## config.mk

```make
export PLATFORM = asap7
export DESIGN_NAME = regfile_wb_arbiter_flat
export DESIGN_NICKNAME = d
export VERILOG_FILES = /design/src/rtl/regfile_wb_arbiter_if.sv /design/src/rtl/regfile_wb_arbiter.sv /design/src/flat_wrapper.sv
export SDC_FILE = /design/constraint.sdc
export NUM_CORES = 1
export LEC_CHECK = 0
export BUFFER_PORTS_ARGS = -buffer_cell BUFx4_ASAP7_75t_R
export CAP_MARGIN = 20
export CORE_MARGIN = 1
export CORE_UTILIZATION = 56
export CORNER = BC
export DETAILED_ROUTE_END_ITERATION = 12
export PLACE_DENSITY = 0.86
export SLEW_MARGIN = 15
export SYNTH_ARGS = -nofsm -noshare
export SYNTH_HDL_FRONTEND = slang
export SYNTH_SLANG_ARGS = --single-unit
```

## constraint.sdc

```tcl
# times in ps, capacitances in fF
create_clock -name clk -period 860 [get_ports clk]
set_clock_uncertainty 15 [all_clocks]
set_input_delay 86 -clock clk [delete_from_list [all_inputs] [get_ports clk]]
set_output_delay 86 -clock clk [all_outputs]
set_load 2 [all_outputs]
```

## src/rtl/regfile_wb_arbiter_if.sv

```systemverilog
// Writeback/regfile bus between the ALU and LSU requesters, the register file
// and decode. The arbiter uses the slave modport.
interface regfile_wb_arbiter_if #(
    parameter int unsigned ADDR_W = 5,
    parameter int unsigned DATA_W = 32
);
    logic              alu_valid;
    logic              alu_ready;
    logic [ADDR_W-1:0] alu_addr;
    logic [DATA_W-1:0] alu_data;
    logic              lsu_valid;
    logic              lsu_ready;
    logic [ADDR_W-1:0] lsu_addr;
    logic [DATA_W-1:0] lsu_data;
    logic              rf_we;
    logic [ADDR_W-1:0] rf_write_addr;
    logic [DATA_W-1:0] rf_din;
    logic [31:0]       pend_mask;
    logic [ADDR_W-1:0] rd_addr0;
    logic [ADDR_W-1:0] rd_addr1;
    logic [DATA_W-1:0] rf_dout0;
    logic [DATA_W-1:0] rf_dout1;
    logic [DATA_W-1:0] rd_data0;
    logic [DATA_W-1:0] rd_data1;

    modport master (
        output alu_valid, alu_addr, alu_data,
        output lsu_valid, lsu_addr, lsu_data,
        output rd_addr0, rd_addr1, rf_dout0, rf_dout1,
        input  alu_ready, lsu_ready,
        input  rf_we, rf_write_addr, rf_din, pend_mask,
        input  rd_data0, rd_data1
    );

    modport slave (
        input  alu_valid, alu_addr, alu_data,
        input  lsu_valid, lsu_addr, lsu_data,
        input  rd_addr0, rd_addr1, rf_dout0, rf_dout1,
        output alu_ready, lsu_ready,
        output rf_we, rf_write_addr, rf_din, pend_mask,
        output rd_data0, rd_data1
    );
endinterface

```

## src/rtl/regfile_wb_arbiter.sv

```systemverilog
// regfile_wb_arbiter: shares the single register-file write port between the
// ALU and LSU writeback requesters. Each requester has a 1-entry buffer; the
// winner is copied into a registered write stage. Also exports a pending-write
// mask for decode hazard checks.
// Optional feature macro: RF_BYPASS_EN forwards the in-flight write onto the
// two read ports; without it the read data is a plain passthrough.
module regfile_wb_arbiter #(
    parameter int unsigned ADDR_W       = 5,
    parameter int unsigned DATA_W       = 32,
    parameter int unsigned STARVE_LIMIT = 3
) (
    input  logic                clk,
    input  logic                rst_n,
    regfile_wb_arbiter_if.slave bus
);
    localparam int unsigned MASK_W = 32;
    localparam int unsigned CNT_W  = (STARVE_LIMIT < 1) ? 1 : $clog2(STARVE_LIMIT + 1);

    typedef struct packed {
        logic              v;
        logic [ADDR_W-1:0] addr;
        logic [DATA_W-1:0] data;
    } wb_entry_t;

    wb_entry_t         alu_q, alu_nxt;
    wb_entry_t         lsu_q, lsu_nxt;
    wb_entry_t         out_q, out_nxt;
    logic [CNT_W-1:0]  starve_q, starve_nxt;
    logic              alu_older_q, alu_older_nxt;
    logic [MASK_W-1:0] pend_q, pend_nxt;
    logic              grant_alu, grant_lsu;
    logic              alu_load, lsu_load;
    logic              same_dest, starved;

    // One-hot destination of a valid entry; x0 never shows up as pending
    function automatic logic [MASK_W-1:0] dest_bit(input wb_entry_t e);
        dest_bit = '0;
        if (e.v && (e.addr != '0)) begin
            dest_bit = MASK_W'(1) << e.addr;
        end
    endfunction

    assign same_dest = alu_q.v && lsu_q.v && (alu_q.addr == lsu_q.addr) && (alu_q.addr != '0);
    assign starved   = (starve_q == CNT_W'(STARVE_LIMIT));

    // Arbitration: ordering hazard first, then starvation override, then LSU priority
    always_comb begin
        grant_alu = 1'b0;
        grant_lsu = 1'b0;
        if (same_dest) begin
            if (alu_older_q) grant_alu = 1'b1;
            else             grant_lsu = 1'b1;
        end else if (alu_q.v && starved) begin
            grant_alu = 1'b1;
        end else if (lsu_q.v) begin
            grant_lsu = 1'b1;
        end else if (alu_q.v) begin
            grant_alu = 1'b1;
        end
    end

    // A buffer accepts when empty or draining in the same cycle
    assign bus.alu_ready = ~alu_q.v | grant_alu;
    assign bus.lsu_ready = ~lsu_q.v | grant_lsu;
    assign alu_load      = bus.alu_valid & bus.alu_ready;
    assign lsu_load      = bus.lsu_valid & bus.lsu_ready;

    // Next-state for buffers, write stage, starvation counter, age flag and mask
    always_comb begin
        alu_nxt       = alu_q;
        lsu_nxt       = lsu_q;
        out_nxt       = out_q;
        starve_nxt    = starve_q;
        alu_older_nxt = alu_older_q;

        if (grant_alu) alu_nxt.v = 1'b0;
        if (alu_load)  alu_nxt   = '{v: 1'b1, addr: bus.alu_addr, data: bus.alu_data};
        if (grant_lsu) lsu_nxt.v = 1'b0;
        if (lsu_load)  lsu_nxt   = '{v: 1'b1, addr: bus.lsu_addr, data: bus.lsu_data};

        // x0 writes are consumed here without raising the write enable
        out_nxt.v = 1'b0;
        if (grant_alu) begin
            out_nxt = '{v: (alu_q.addr != '0), addr: alu_q.addr, data: alu_q.data};
        end else if (grant_lsu) begin
            out_nxt = '{v: (lsu_q.addr != '0), addr: lsu_q.addr, data: lsu_q.data};
        end

        if (!alu_q.v || grant_alu) begin
            starve_nxt = '0;
        end else if (!starved) begin
            starve_nxt = starve_q + CNT_W'(1);
        end

        // Set when an LSU entry lands behind an ALU entry that is still waiting
        if (lsu_load && alu_q.v && !grant_alu) begin
            alu_older_nxt = 1'b1;
        end else if (grant_alu || !alu_q.v) begin
            alu_older_nxt = 1'b0;
        end

        pend_nxt = dest_bit(alu_nxt) | dest_bit(lsu_nxt) | dest_bit(out_nxt);
    end

    // State and output registers
    always_ff @(posedge clk or negedge rst_n) begin
        if (!rst_n) begin
            alu_q       <= '0;
            lsu_q       <= '0;
            out_q       <= '0;
            starve_q    <= '0;
            alu_older_q <= 1'b0;
            pend_q      <= '0;
        end else begin
            alu_q       <= alu_nxt;
            lsu_q       <= lsu_nxt;
            out_q       <= out_nxt;
            starve_q    <= starve_nxt;
            alu_older_q <= alu_older_nxt;
            pend_q      <= pend_nxt;
        end
    end

    assign bus.rf_we         = out_q.v;
    assign bus.rf_write_addr = out_q.addr;
    assign bus.rf_din        = out_q.data;
    assign bus.pend_mask     = pend_q;

`ifdef RF_BYPASS_EN
    // Forward the write being committed this cycle; x0 reads are never forwarded
    assign bus.rd_data0 = (out_q.v && (out_q.addr == bus.rd_addr0) && (bus.rd_addr0 != '0))
                          ? out_q.data : bus.rf_dout0;
    assign bus.rd_data1 = (out_q.v && (out_q.addr == bus.rd_addr1) && (bus.rd_addr1 != '0))
                          ? out_q.data : bus.rf_dout1;
`else
    // Plain passthrough of the raw regfile read data
    logic unused_rd_addr;
    assign unused_rd_addr = ^{bus.rd_addr0, bus.rd_addr1};
    assign bus.rd_data0   = bus.rf_dout0;
    assign bus.rd_data1   = bus.rf_dout1;
`endif

endmodule
```

## src/flat_wrapper.sv

```systemverilog
// flat-port wrapper written by rule: the top's interface ports become plain ports
module regfile_wb_arbiter_flat 
#(
    parameter int unsigned ADDR_W       = 5,
    parameter int unsigned DATA_W       = 32,
    parameter int unsigned STARVE_LIMIT = 3
)
  (clk, rst_n, bus_alu_valid, bus_alu_addr, bus_alu_data, bus_lsu_valid, bus_lsu_addr, bus_lsu_data, bus_rd_addr0, bus_rd_addr1, bus_rf_dout0, bus_rf_dout1, bus_alu_ready, bus_lsu_ready, bus_rf_we, bus_rf_write_addr, bus_rf_din, bus_pend_mask, bus_rd_data0, bus_rd_data1);
  regfile_wb_arbiter_if #(.ADDR_W(ADDR_W), .DATA_W(DATA_W)) bus_i ();
  input  logic clk;
  input  logic rst_n;
  input wire logic [$bits(bus_i.alu_valid)-1:0] bus_alu_valid;
  input wire logic [$bits(bus_i.alu_addr)-1:0] bus_alu_addr;
  input wire logic [$bits(bus_i.alu_data)-1:0] bus_alu_data;
  input wire logic [$bits(bus_i.lsu_valid)-1:0] bus_lsu_valid;
  input wire logic [$bits(bus_i.lsu_addr)-1:0] bus_lsu_addr;
  input wire logic [$bits(bus_i.lsu_data)-1:0] bus_lsu_data;
  input wire logic [$bits(bus_i.rd_addr0)-1:0] bus_rd_addr0;
  input wire logic [$bits(bus_i.rd_addr1)-1:0] bus_rd_addr1;
  input wire logic [$bits(bus_i.rf_dout0)-1:0] bus_rf_dout0;
  input wire logic [$bits(bus_i.rf_dout1)-1:0] bus_rf_dout1;
  output wire logic [$bits(bus_i.alu_ready)-1:0] bus_alu_ready;
  output wire logic [$bits(bus_i.lsu_ready)-1:0] bus_lsu_ready;
  output wire logic [$bits(bus_i.rf_we)-1:0] bus_rf_we;
  output wire logic [$bits(bus_i.rf_write_addr)-1:0] bus_rf_write_addr;
  output wire logic [$bits(bus_i.rf_din)-1:0] bus_rf_din;
  output wire logic [$bits(bus_i.pend_mask)-1:0] bus_pend_mask;
  output wire logic [$bits(bus_i.rd_data0)-1:0] bus_rd_data0;
  output wire logic [$bits(bus_i.rd_data1)-1:0] bus_rd_data1;
  assign bus_i.alu_valid = bus_alu_valid;
  assign bus_i.alu_addr = bus_alu_addr;
  assign bus_i.alu_data = bus_alu_data;
  assign bus_i.lsu_valid = bus_lsu_valid;
  assign bus_i.lsu_addr = bus_lsu_addr;
  assign bus_i.lsu_data = bus_lsu_data;
  assign bus_i.rd_addr0 = bus_rd_addr0;
  assign bus_i.rd_addr1 = bus_rd_addr1;
  assign bus_i.rf_dout0 = bus_rf_dout0;
  assign bus_i.rf_dout1 = bus_rf_dout1;
  assign bus_alu_ready = bus_i.alu_ready;
  assign bus_lsu_ready = bus_i.lsu_ready;
  assign bus_rf_we = bus_i.rf_we;
  assign bus_rf_write_addr = bus_i.rf_write_addr;
  assign bus_rf_din = bus_i.rf_din;
  assign bus_pend_mask = bus_i.pend_mask;
  assign bus_rd_data0 = bus_i.rd_data0;
  assign bus_rd_data1 = bus_i.rd_data1;
  regfile_wb_arbiter #(.ADDR_W(ADDR_W), .DATA_W(DATA_W), .STARVE_LIMIT(STARVE_LIMIT)) u_core (.clk(clk), .rst_n(rst_n), .bus(bus_i));
endmodule
```

==> results of run 1 <==
synth_stat cells, types with 7 or more instances:
cell type and number:
AO222x2_ASAP7_75t_R 26, OA21x2_ASAP7_75t_R 45, AND5x1_ASAP7_75t_R 10, AO221x1_ASAP7_75t_R 36, INVx1_ASAP7_75t_R 159, AO21x1_ASAP7_75t_R 87
AND3x1_ASAP7_75t_R 27, NAND2x1_ASAP7_75t_R 9, BUFx2_ASAP7_75t_R 96, DFFASRHQNx1_ASAP7_75t_R 148, AND2x2_ASAP7_75t_R 84, NOR2x1_ASAP7_75t_R 7
final timing paths:
kind                                            endpoint  slack (ps)
worst max-delay path                       bus_alu_ready         432
worst min-delay path                     u_core.lsu_q[7]          25
worst max register to register  u_core.bus.pend_mask[31]         436
worst min register to register        u_core.starve_q[1]          26
max in group asynchronous               u_core.lsu_q[28]         684
min in group clk                      u_core.starve_q[1]          26
metrics by stage:
step             util  area (um^2)  hold slack [ps]  std cells
3_5_place_dp   0.6671        129.0            26.32       1093
4_1_cts        0.6945        134.3            26.45       1125
6_report       0.6963        134.6            25.02       1127
2_1_floorplan       -        118.0            23.59        942
3_3_place_gp   0.6650        128.6            24.79       1091
5_1_grt        0.6963        134.6            28.74       1127
sequential cells by signal, summed over array words and instances (netlist names):
name                      cells
u_core.alu_older_q            1
u_core.bus.rf_din            32
u_core.starve_q               2
u_core.bus.rf_we              1
u_core.alu_q                 38
u_core.bus.pend_mask         31
u_core.lsu_q                 38
u_core.bus.rf_write_addr      5
critical path, stage by stage (launching register included):
cell and delay [ps]:
DFFASRHQNx1_ASAP7_75t_R 61, XOR2x2_ASAP7_75t_R 27, AO221x1_ASAP7_75t_R 27, OR3x2_ASAP7_75t_R 32
OR3x2_ASAP7_75t_R 43, NAND2x1_ASAP7_75t_R 33, INVx1_ASAP7_75t_R 15, BUFx4_ASAP7_75t_R 23
per-layer routing:
metal | vias up | track usage
M7 | - | 0
M6 | 0 | 0.004348
M1 | 2883 | -
M5 | 36 | 0.03486
M3 | 763 | 0.2248
M4 | 219 | 0.03570
M2 | 4251 | 0.2504
cells in the final DEF, fill, tap and decap left out, types with 6 or more instances in the layout:
| master | netlist | final |
|---|---|---|
| AND2x2_ASAP7_75t_R | 84 | 84 |
| AND3x1_ASAP7_75t_R | 27 | 27 |
| NOR2x1_ASAP7_75t_R | 7 | 7 |
| AND3x4_ASAP7_75t_R | 6 | 6 |
| AND5x1_ASAP7_75t_R | 10 | 10 |
| AO222x2_ASAP7_75t_R | 26 | 26 |
| TIEHIx1_ASAP7_75t_R | 1 | 148 |
| BUFx4_ASAP7_75t_R | 0 | 149 |
| BUFx10_ASAP7_75t_R | 0 | 19 |
| AO21x1_ASAP7_75t_R | 87 | 87 |
| DFFASRHQNx1_ASAP7_75t_R | 148 | 148 |
| NAND2x1_ASAP7_75t_R | 9 | 9 |
| AO221x1_ASAP7_75t_R | 36 | 36 |
| INVx3_ASAP7_75t_R | 3 | 6 |
| INVx1_ASAP7_75t_R | 159 | 159 |
| OA21x2_ASAP7_75t_R | 45 | 45 |
logic make-up (layout without fill, tap and decap cells):
family | Yosys count | after routing
simple gates | 162 | 162
xor+xnor | 2 | 2
other cells | 2 | 149
flops | 148 | 148
compound gates | 212 | 212
buf+inv | 269 | 352
layout make-up:
| class | count | share of cell area |
|---|---|---|
| Sequential cell | 148 | 0.4168 |
| Multi-Input combinational cell | 376 | 0.2990 |
| Timing Repair Buffer | 153 | 0.1185 |
| Inverter | 167 | 0.05589 |
| Tie cell | 149 | 0.04841 |
| Clock buffer | 23 | 0.03173 |
| Tap cell | 102 | 0.02209 |
| Clock inverter | 9 | 0.007582 |
where the power goes:
part / switching (uW) / total (uW) / internal [uW]
logic: 140 / 281 / 141
clock network: 105 / 248 / 143
registers: 22.3 / 296 / 274
==> run summary, run 1 <==
=================================================================================================
Detailed-route wire length .........................................................      2408 um
CTS root buffer .................................................................... BUFx4_ASAP7_75t_R
Worst IR Drop VDD ..................................................................     2.065 mV
WP data required ...................................................................       759 ps
Remaining antenna violation count after routing ....................................            0
Transition time at the pin with the least slew margin ..............................     222.5 ps
Number of instances resized during post-cts repair .................................            0
Sequential-to-total area share from yosys stat .....................................       0.5029
Overflow left after global routing .................................................            0
Period Utilization, post-route .....................................................       0.4979
Main combinational cell family by area after synthesis ............................. compound AO/OA/AOI/OAI gates
Wire length on M2 ..................................................................       751 um
Dominant cells by area after synthesis ............................................. DFFASRHQNx1_ASAP7_75t_R, AO21x1_ASAP7_75t_R, AND2x2_ASAP7_75t_R
Setup TNS ..........................................................................         0 ps
Largest buffer count on any clock path .............................................            2
Total clock sinks ..................................................................          148
Number of design rule violations left after detail routing .........................            0
Unrepaired setup endpoints after global routing ....................................           no
Post-CTS setup buffer count ........................................................            0
Count of state elements after synthesis ............................................          148
Final setup margin .................................................................     431.8 ps
Clock insertion delay at the later pin of the skew report ..........................        63 ps
TritonCTS clock tree ...............................................................         done
Number of buffers inserted during clock tree synthesis .............................           17
Number of standard cells after synthesis ...........................................          795
Area of the mapped netlist .........................................................   111.6 um^2
Worst min-delay path class ......................................................... input pin to async pin
Number of design-rule violations left by the first detailed-router iteration .......          325
Area growth from synthesis to layout ...............................................       20.68%
Fraction of the mapped netlist area in compound gates ..............................       0.2201
Status ............................................................................. finished clean
Hold Fails Final Rpt ...............................................................            0
Pwr dens ........................................................................... 6131 mW/mm^2
Effective utilization at floorplan .................................................       0.5770
Warnings, synthesis ................................................................            1
Number of I/O pins .................................................................          288
Final slew viol count ..............................................................            0
Total via count in the routed design ...............................................         8152
Register Area ......................................................................   56.10 um^2
Routed length per instance .........................................................     2.137 um
Number of endpoints failing setup at the final stage ...............................            0
Critical Setup Path Class .......................................................... register to output pin
First-pass iteration count of the detailed router ..................................            4
Tot GR Track Use ...................................................................       0.1114
Overall die area ...................................................................   259.6 um^2
Quantity of I/O buffers inserted on ports ..........................................          148
Fin nets ...........................................................................         1164
Clock H-tree levels ................................................................            4
Kind of capture point of the worst setup path ......................................   output pin
Reg2Reg Depth ......................................................................            9
Fillers ............................................................................          966
Pin count of the biggest net entering global routing ...............................           88
Via count of the first global-routing pass .........................................         7449
Worst slack, placed ................................................................     436.9 ps
Top metal layer carrying routed signals ............................................           M6
Cell type with the largest total area after synthesis .............................. DFFASRHQNx1_ASAP7_75t_R
Average via count per standard cell ................................................        7.233
CP startpoint kind .................................................................     register
XOR/XNOR Fraction of Synth Area ....................................................     0.002875
Total leakage power ................................................................   0.06485 uW
Total of hold buffers inserted after clock tree synthesis ..........................            0
Maximum clock frequency ............................................................    2.336 GHz
Clock transition at the registers of the reported paths ............................        13 ps
Worst max-slew margin expressed relative to the limit ..............................       0.3047
Fraction of the mapped netlist area in simple logic gates ..........................       0.1379
Share of async-settable or async-resettable flops after synthesis ..................        1.000
Width of the chip ..................................................................     16.11 um
Final period demand of the worst path ..............................................     428.2 ps
Core Box Area ......................................................................   193.3 um^2
Placer Congestion ..................................................................       0.5724
Global-route wire length before repair .............................................      3706 um
Wire length on M4 ..................................................................       360 um
Total power draw ...................................................................     825.3 uW
Wire length on M3 ..................................................................      1178 um
Highest fanout seen on the critical path ...........................................           17
Num rows ...........................................................................           51
Layout cell share with drive strength beyond 1 .....................................       0.3639
Adder-Cell Fraction of Synth Area ..................................................            0
Area share of the largest cell type after synthesis ................................       0.5029
Startpoint of the most critical register-to-register path .......................... u_core.lsu_q[33]
Per-instance average area after synthesis ..........................................  0.1403 um^2
Critical Path AT ...................................................................       327 ps
Number of distinct library cell variants in the gate-level netlist after synthesis .           33
Post-DP HPWL .......................................................................      1668 um
Area of the multi-input gates ......................................................   40.26 um^2
ANT cells ..........................................................................            0
Source of the critical timing path ................................................. u_core.lsu_q[33]
Chip height ........................................................................     16.11 um
Max Cap Viol .......................................................................            0
Primary FF master, synth ........................................................... DFFASRHQNx1_ASAP7_75t_R
=================================================================================================
(Power assumes the default switching activity.)
==> inputs of run 2 (changes only) <==
- CORE_UTILIZATION: 56 -> 52
- PLACE_DENSITY: 0.86 -> 0.81
- clock period: 860 -> 435 ps (I/O delays scaled with it)
==> run summary, run 2 (same netlist as run 1, synthesis figures left out) <==
===========================================================================================
ANT cells ....................................................................            0
Status ....................................................................... complete, but fails checks
Final Instance Area ..........................................................   140.9 um^2
Chip height ..................................................................     16.65 um
Total leakage power ..........................................................   0.06790 uW
Number of I/O pins ...........................................................          288
Most frequent standard cell in the layout excluding fill and tap cells ....... INVx1_ASAP7_75t_R
Via count of the first global-routing pass ...................................         7680
Routed length per instance ...................................................     2.061 um
Final slew viol count ........................................................            0
Worst min-delay path class ................................................... input pin to async pin
First-pass iteration count of the detailed router ............................            4
Clock insertion delay at the later pin of the skew report ....................        63 ps
Family with the most delay on the worst path ................................. simple AND/OR/NAND/NOR gates
Unrepaired setup endpoints after global routing ..............................           no
Placer Congestion ............................................................       0.6149
Highest fanout seen on the critical path .....................................           17
Total via count in the routed design .........................................         8384
Hold Fails Final Rpt .........................................................           10
Critical path, cell by cell .................................................. XOR2x2 -> AO221x1 -> OR3x2 -> OR3x2 -> NAND2x1 -> INVx1 -> BUFx4
Critical Setup Path Class .................................................... register to output pin
Worst IR Drop VDD ............................................................     4.048 mV
Clock H-tree levels ..........................................................            4
Maximum clock frequency ......................................................    2.584 GHz
Core Box Area ................................................................   208.6 um^2
TritonCTS clock tree .........................................................         done
Biggest cell delay along the critical path ...................................        61 ps
Total power draw .............................................................      1650 uW
Setup TNS ....................................................................         0 ps
Layout cell share with drive strength beyond 1 ...............................       0.4073
Detailed-route wire length ...................................................      2486 um
Post-DP HPWL .................................................................      1678 um
Placement Cell Area ..........................................................   129.3 um^2
Pin count of the biggest net entering global routing .........................          103
Num rows .....................................................................           53
Transition time at the pin with the least slew margin ........................     277.7 ps
Number of design-rule violations left by the first detailed-router iteration .          385
CP startpoint kind ...........................................................     register
Number of design rule violations left after detail routing ...................            0
Number of endpoints failing setup at the final stage .........................            0
Overall die area .............................................................   277.1 um^2
Fin nets .....................................................................         1239
Quantity of I/O buffers inserted on ports ....................................          148
Remaining antenna violation count after routing ..............................            0
Number of buffers inserted during clock tree synthesis .......................           17
Tot GR Track Use .............................................................       0.1089
Critical path's slowest cell ................................................. DFFASRHQNx1_ASAP7_75t_R
Most frequent CP cell ........................................................ OR3x2_ASAP7_75t_R
Area growth from synthesis to layout .........................................       26.35%
Effective utilization at floorplan ...........................................       0.5347
CP bufs+invs .................................................................            2
Pwr dens ..................................................................... 11710 mW/mm^2
Worst slack, placed ..........................................................     68.03 ps
Clock transition at the registers of the reported paths ......................        14 ps
Kind of capture point of the worst setup path ................................   output pin
Fillers ......................................................................         1022
Overflow left after global routing ...........................................            0
Top library cells by usage in the layout, fill and taps aside ................ INVx1_ASAP7_75t_R, BUFx4_ASAP7_75t_R, DFFASRHQNx1_ASAP7_75t_R, TIEHIx1_ASAP7_75t_R, AO21x1_ASAP7_75t_R
Final setup margin ...........................................................     48.01 ps
Total number of cells along the worst setup path .............................            7
WP data required .............................................................       377 ps
Worst max-slew margin expressed relative to the limit ........................       0.1323
Largest buffer count on any clock path .......................................            2
Critical Path AT .............................................................       328 ps
Violations in the final reports ..............................................  hold timing
Max Cap Viol .................................................................            0
Period Utilization, post-route ...............................................       0.8896
Total clock sinks ............................................................          148
Post-CTS setup buffer count ..................................................            0
Average via count per standard cell ..........................................        6.952
Reg2Reg Depth ................................................................            9
Global-route wire length before repair .......................................      3909 um
Final period demand of the worst path ........................................     387.0 ps
CTS root buffer .............................................................. BUFx4_ASAP7_75t_R
Width of the chip ............................................................     16.65 um
Smallest hold slack ..........................................................    -8.757 ps
===========================================================================================
run 2: final cells by class:
cell class              count  area, um^2  area share
flip-flops and latches    148       56.10      0.3981
multi-input cells         376       40.26      0.2856
repair buffers            228       21.10      0.1497
inverters                 167       7.523     0.05338
tie cells                 149       6.517     0.04624
clock buffers              18       3.543     0.02514
well taps                 106       3.091     0.02193
clock inverters            14       2.814     0.01996
run 2: metrics by stage:
stage | cells | utilization
finish | 1206 | 0.6755
global route | 1206 | 0.6755
CTS | 1206 | 0.6755
detailed placement | 1101 | 0.6196
global placement | 1101 | 0.6196
floorplan | 942 | -
run 2: path summary, 6_finish.rpt:
check / start / to / slack (ps)
setup / recovery: u_core.lsu_q[33] / bus_alu_ready / 48
hold / removal: rst_n / u_core.bus.rf_din[3] / -9
setup reg to reg: u_core.lsu_q[33] / u_core.bus.pend_mask[15] / 61
hold reg to reg: u_core.starve_q[0] / u_core.starve_q[1] / 26
max in group asynchronous: rst_n / u_core.bus.rf_write_addr[2] / 263
min in group clk: bus_lsu_addr[2] / u_core.lsu_q[34] / 3
run 2: repair_timing:
item | CTS | global route
gates resized for setup | 0 | 0
endpoints found under the hold margin | 72 | 0
hold buffers | 73 | 0
run 2: power breakdown:
part | internal, uW | switching (uW)
clock network | 256 | 243
registers | 541 | 44.9
logic | 287 | 278
total | 1080 | 566
run 2: metal layers:
layer  share of wire  up-vias  global-route usage  routed length [um]
M2              0.33     4394              0.2517                 815
M7                 0        -                   0                   0
M6            0.0016        0            0.003610                   4
M3              0.49      734              0.2187                1212
M5             0.048       26             0.03583                 120
M1                 -     3033                   -                   -
M4              0.13      197             0.02761                 332
==> inputs of run 3 (changes only) <==
- CORE_UTILIZATION: 52 -> 30
- PLACE_DENSITY: 0.81 -> default
==> run summary, run 3 (same netlist as run 1, synthesis figures left out) <==
===========================================================================================
Status ....................................................................... finished clean
Post-DP HPWL .................................................................      1910 um
Chip height ..................................................................     21.28 um
Detailed-route wire length ...................................................      2801 um
Startpoint of the most critical register-to-register path .................... u_core.alu_q[33]
Critical Path AT .............................................................       328 ps
Most frequent standard cell in the layout excluding fill and tap cells ....... INVx1_ASAP7_75t_R
Critical path's slowest cell ................................................. DFFASRHQNx1_ASAP7_75t_R
Global-route wire length before repair .......................................      4243 um
Average via count per standard cell ..........................................        6.775
WP data required .............................................................       377 ps
Top library cells by usage in the layout, fill and taps aside ................ INVx1_ASAP7_75t_R, BUFx4_ASAP7_75t_R, DFFASRHQNx1_ASAP7_75t_R, TIEHIx1_ASAP7_75t_R, AO21x1_ASAP7_75t_R
Core Box Area ................................................................   368.5 um^2
Quantity of I/O buffers inserted on ports ....................................          148
Clock H-tree levels ..........................................................            4
Share of total power in sequential cells .....................................        0.355
Highest fanout seen on the critical path .....................................           17
Wire length on M2 ............................................................      1050 um
Net switching power ..........................................................     551.2 uW
Clock insertion delay at the later pin of the skew report ....................        64 ps
Kind of capture point of the worst setup path ................................   output pin
Clock transition at the registers of the reported paths ......................        13 ps
Period Utilization, post-route ...............................................       0.8884
Total via count in the routed design .........................................         8442
Final setup margin ...........................................................     48.57 ps
ANT cells ....................................................................            0
Setup TNS ....................................................................         0 ps
Number of standard cells in the layout, taps in and fillers out ..............         1246
Final period demand of the worst path ........................................     386.4 ps
Worst slack, placed ..........................................................     86.03 ps
Total clock sinks ............................................................          148
Total leakage power ..........................................................   0.06807 uW
Family with the most delay on the worst path ................................. simple AND/OR/NAND/NOR gates
Worst min-delay path class ................................................... input pin to register
Switching portion of total power .............................................       0.3335
Clock power frac .............................................................        0.301
CTS root buffer .............................................................. BUFx4_ASAP7_75t_R
Number of instances resized during post-cts repair ...........................            0
Number of endpoints failing setup at the final stage .........................            0
Smallest hold slack ..........................................................     5.211 ps
Area growth from synthesis to layout .........................................       26.83%
Via count of the first global-routing pass ...................................         7853
Critical path, cell by cell .................................................. XOR2x2 -> AO221x1 -> OR3x2 -> OR3x2 -> NAND2x1 -> INVx1 -> BUFx4
Fin nets .....................................................................         1243
Remaining antenna violation count after routing ..............................            0
Placement Cell Area ..........................................................   130.4 um^2
Unrepaired setup endpoints after global routing ..............................           no
Fillers ......................................................................         1785
Routed length per instance ...................................................     2.248 um
Tot GR Track Use .............................................................      0.07551
First-pass iteration count of the detailed router ............................            4
Pwr dens ..................................................................... 11680 mW/mm^2
CP bufs+invs .................................................................            2
Worst IR Drop VDD ............................................................     3.167 mV
Post-CTS setup buffer count ..................................................            0
Max Cap Viol .................................................................            0
Number of I/O pins ...........................................................          288
HP Start ..................................................................... bus_lsu_data[13]
Pin count of the biggest net entering global routing .........................           80
Wire length on M3 ............................................................      1353 um
Total of hold buffers inserted after clock tree synthesis ....................           74
CP startpoint kind ...........................................................     register
Number of design-rule violations left by the first detailed-router iteration .          243
Width of the chip ............................................................     21.28 um
Number of design rule violations left after detail routing ...................            0
Critical Setup Path Class .................................................... register to output pin
Number of buffers inserted during clock tree synthesis .......................           17
Largest buffer count on any clock path .......................................            2
Maximum clock frequency ......................................................    2.588 GHz
Combinational Power Share ....................................................        0.345
Layout cell share with drive strength beyond 1 ...............................       0.4094
Overall die area .............................................................   453.0 um^2
Top metal layer carrying routed signals ......................................           M6
Most frequent CP cell ........................................................ OR3x2_ASAP7_75t_R
Wire length on M4 ............................................................       247 um
Post-placement cell count ....................................................         1137
Transition time at the pin with the least slew margin ........................     219.4 ps
Cell internal pwr ............................................................      1102 uW
TritonCTS clock tree .........................................................         done
Source of the critical timing path ........................................... u_core.alu_q[33]
Hold Fails Final Rpt .........................................................            0
Biggest cell delay along the critical path ...................................        58 ps
Overflow left after global routing ...........................................            0
Effective utilization at floorplan ...........................................       0.3027
Worst max-slew margin expressed relative to the limit ........................       0.3145
Final slew viol count ........................................................            0
Final Instance Area ..........................................................   141.5 um^2
Placer Congestion ............................................................       0.5464
Num rows .....................................................................           71
===========================================================================================
## run 3: cell count changes in the layout (fill, tap and decap cells not counted)
cell,delta
BUFx12_ASAP7_75t_R,+1
CKINVDCx8_ASAP7_75t_R,-1
INVx5_ASAP7_75t_R,-3
INVx4_ASAP7_75t_R,+1
BUFx6f_ASAP7_75t_R,+1
CKINVDCx5p33_ASAP7_75t_R,-1
BUFx2_ASAP7_75t_R,+4
BUFx3_ASAP7_75t_R,-1
CKINVDCx6p67_ASAP7_75t_R,-2
INVx3_ASAP7_75t_R,+4
BUFx8_ASAP7_75t_R,+1
## run 3: stage by stage
| step | utilization | power (uW) |
|---|---|---|
| floorplan | - | 996.8 |
| global route | 0.3839 | 1710 |
| detailed placement | 0.3538 | 1150 |
| CTS | 0.3833 | 1662 |
| global placement | 0.3538 | 1147 |
| finish | 0.3839 | 1653 |
## run 3: final cells by class
cell class	instances	area [um^2]	share of cell area
Sequential cell	148	56.10	0.3965
Multi-Input combinational cell	376	40.26	0.2845
Timing Repair Buffer	232	21.45	0.1516
Inverter	167	7.523	0.05317
Tie cell	149	6.517	0.04606
Tap cell	142	4.141	0.02927
Clock buffer	20	3.951	0.02793
Clock inverter	12	1.545	0.01092
## run 3: worst paths after layout
| path | slack (ps) | end | cells after the start |
|---|---|---|---|
| max | 49 | bus_alu_ready | 7 |
| min reg2reg | 23 | u_core.starve_q[1] | 1 |
| max reg2reg | 78 | u_core.lsu_q[28] | 8 |
| max in group asynchronous | 274 | u_core.alu_q[4] | 4 |
| min | 5 | u_core.lsu_q[13] | 4 |
| min in group asynchronous | 11 | u_core.bus.pend_mask[14] | 3 |
## run 3: power groups by stage
stage	clock network, uW	logic (uW)	registers (uW)
3_5_place_dp	0	555	596
4_1_cts	505	571	586
6_report	497	570	586
5_1_grt	522	597	591
3_3_place_gp	0	552	595
2_1_floorplan	0	412	584
## run 3: worst min-delay path: cells and delay by family
kind	cells	cell delay, ps
AOI/OAI and AO/OA	1	12
buffers and inverters	2	27
and+or+nand+nor	1	14
## run 3: routing by layer
layer / vias up / GRT usage
M3: 499 / 0.1509
M4: 204 / 0.02318
M6: 0 / 0.005217
M1: 3041 / -
M7: - / 0
M5: 44 / 0.02824
M2: 4654 / 0.1652
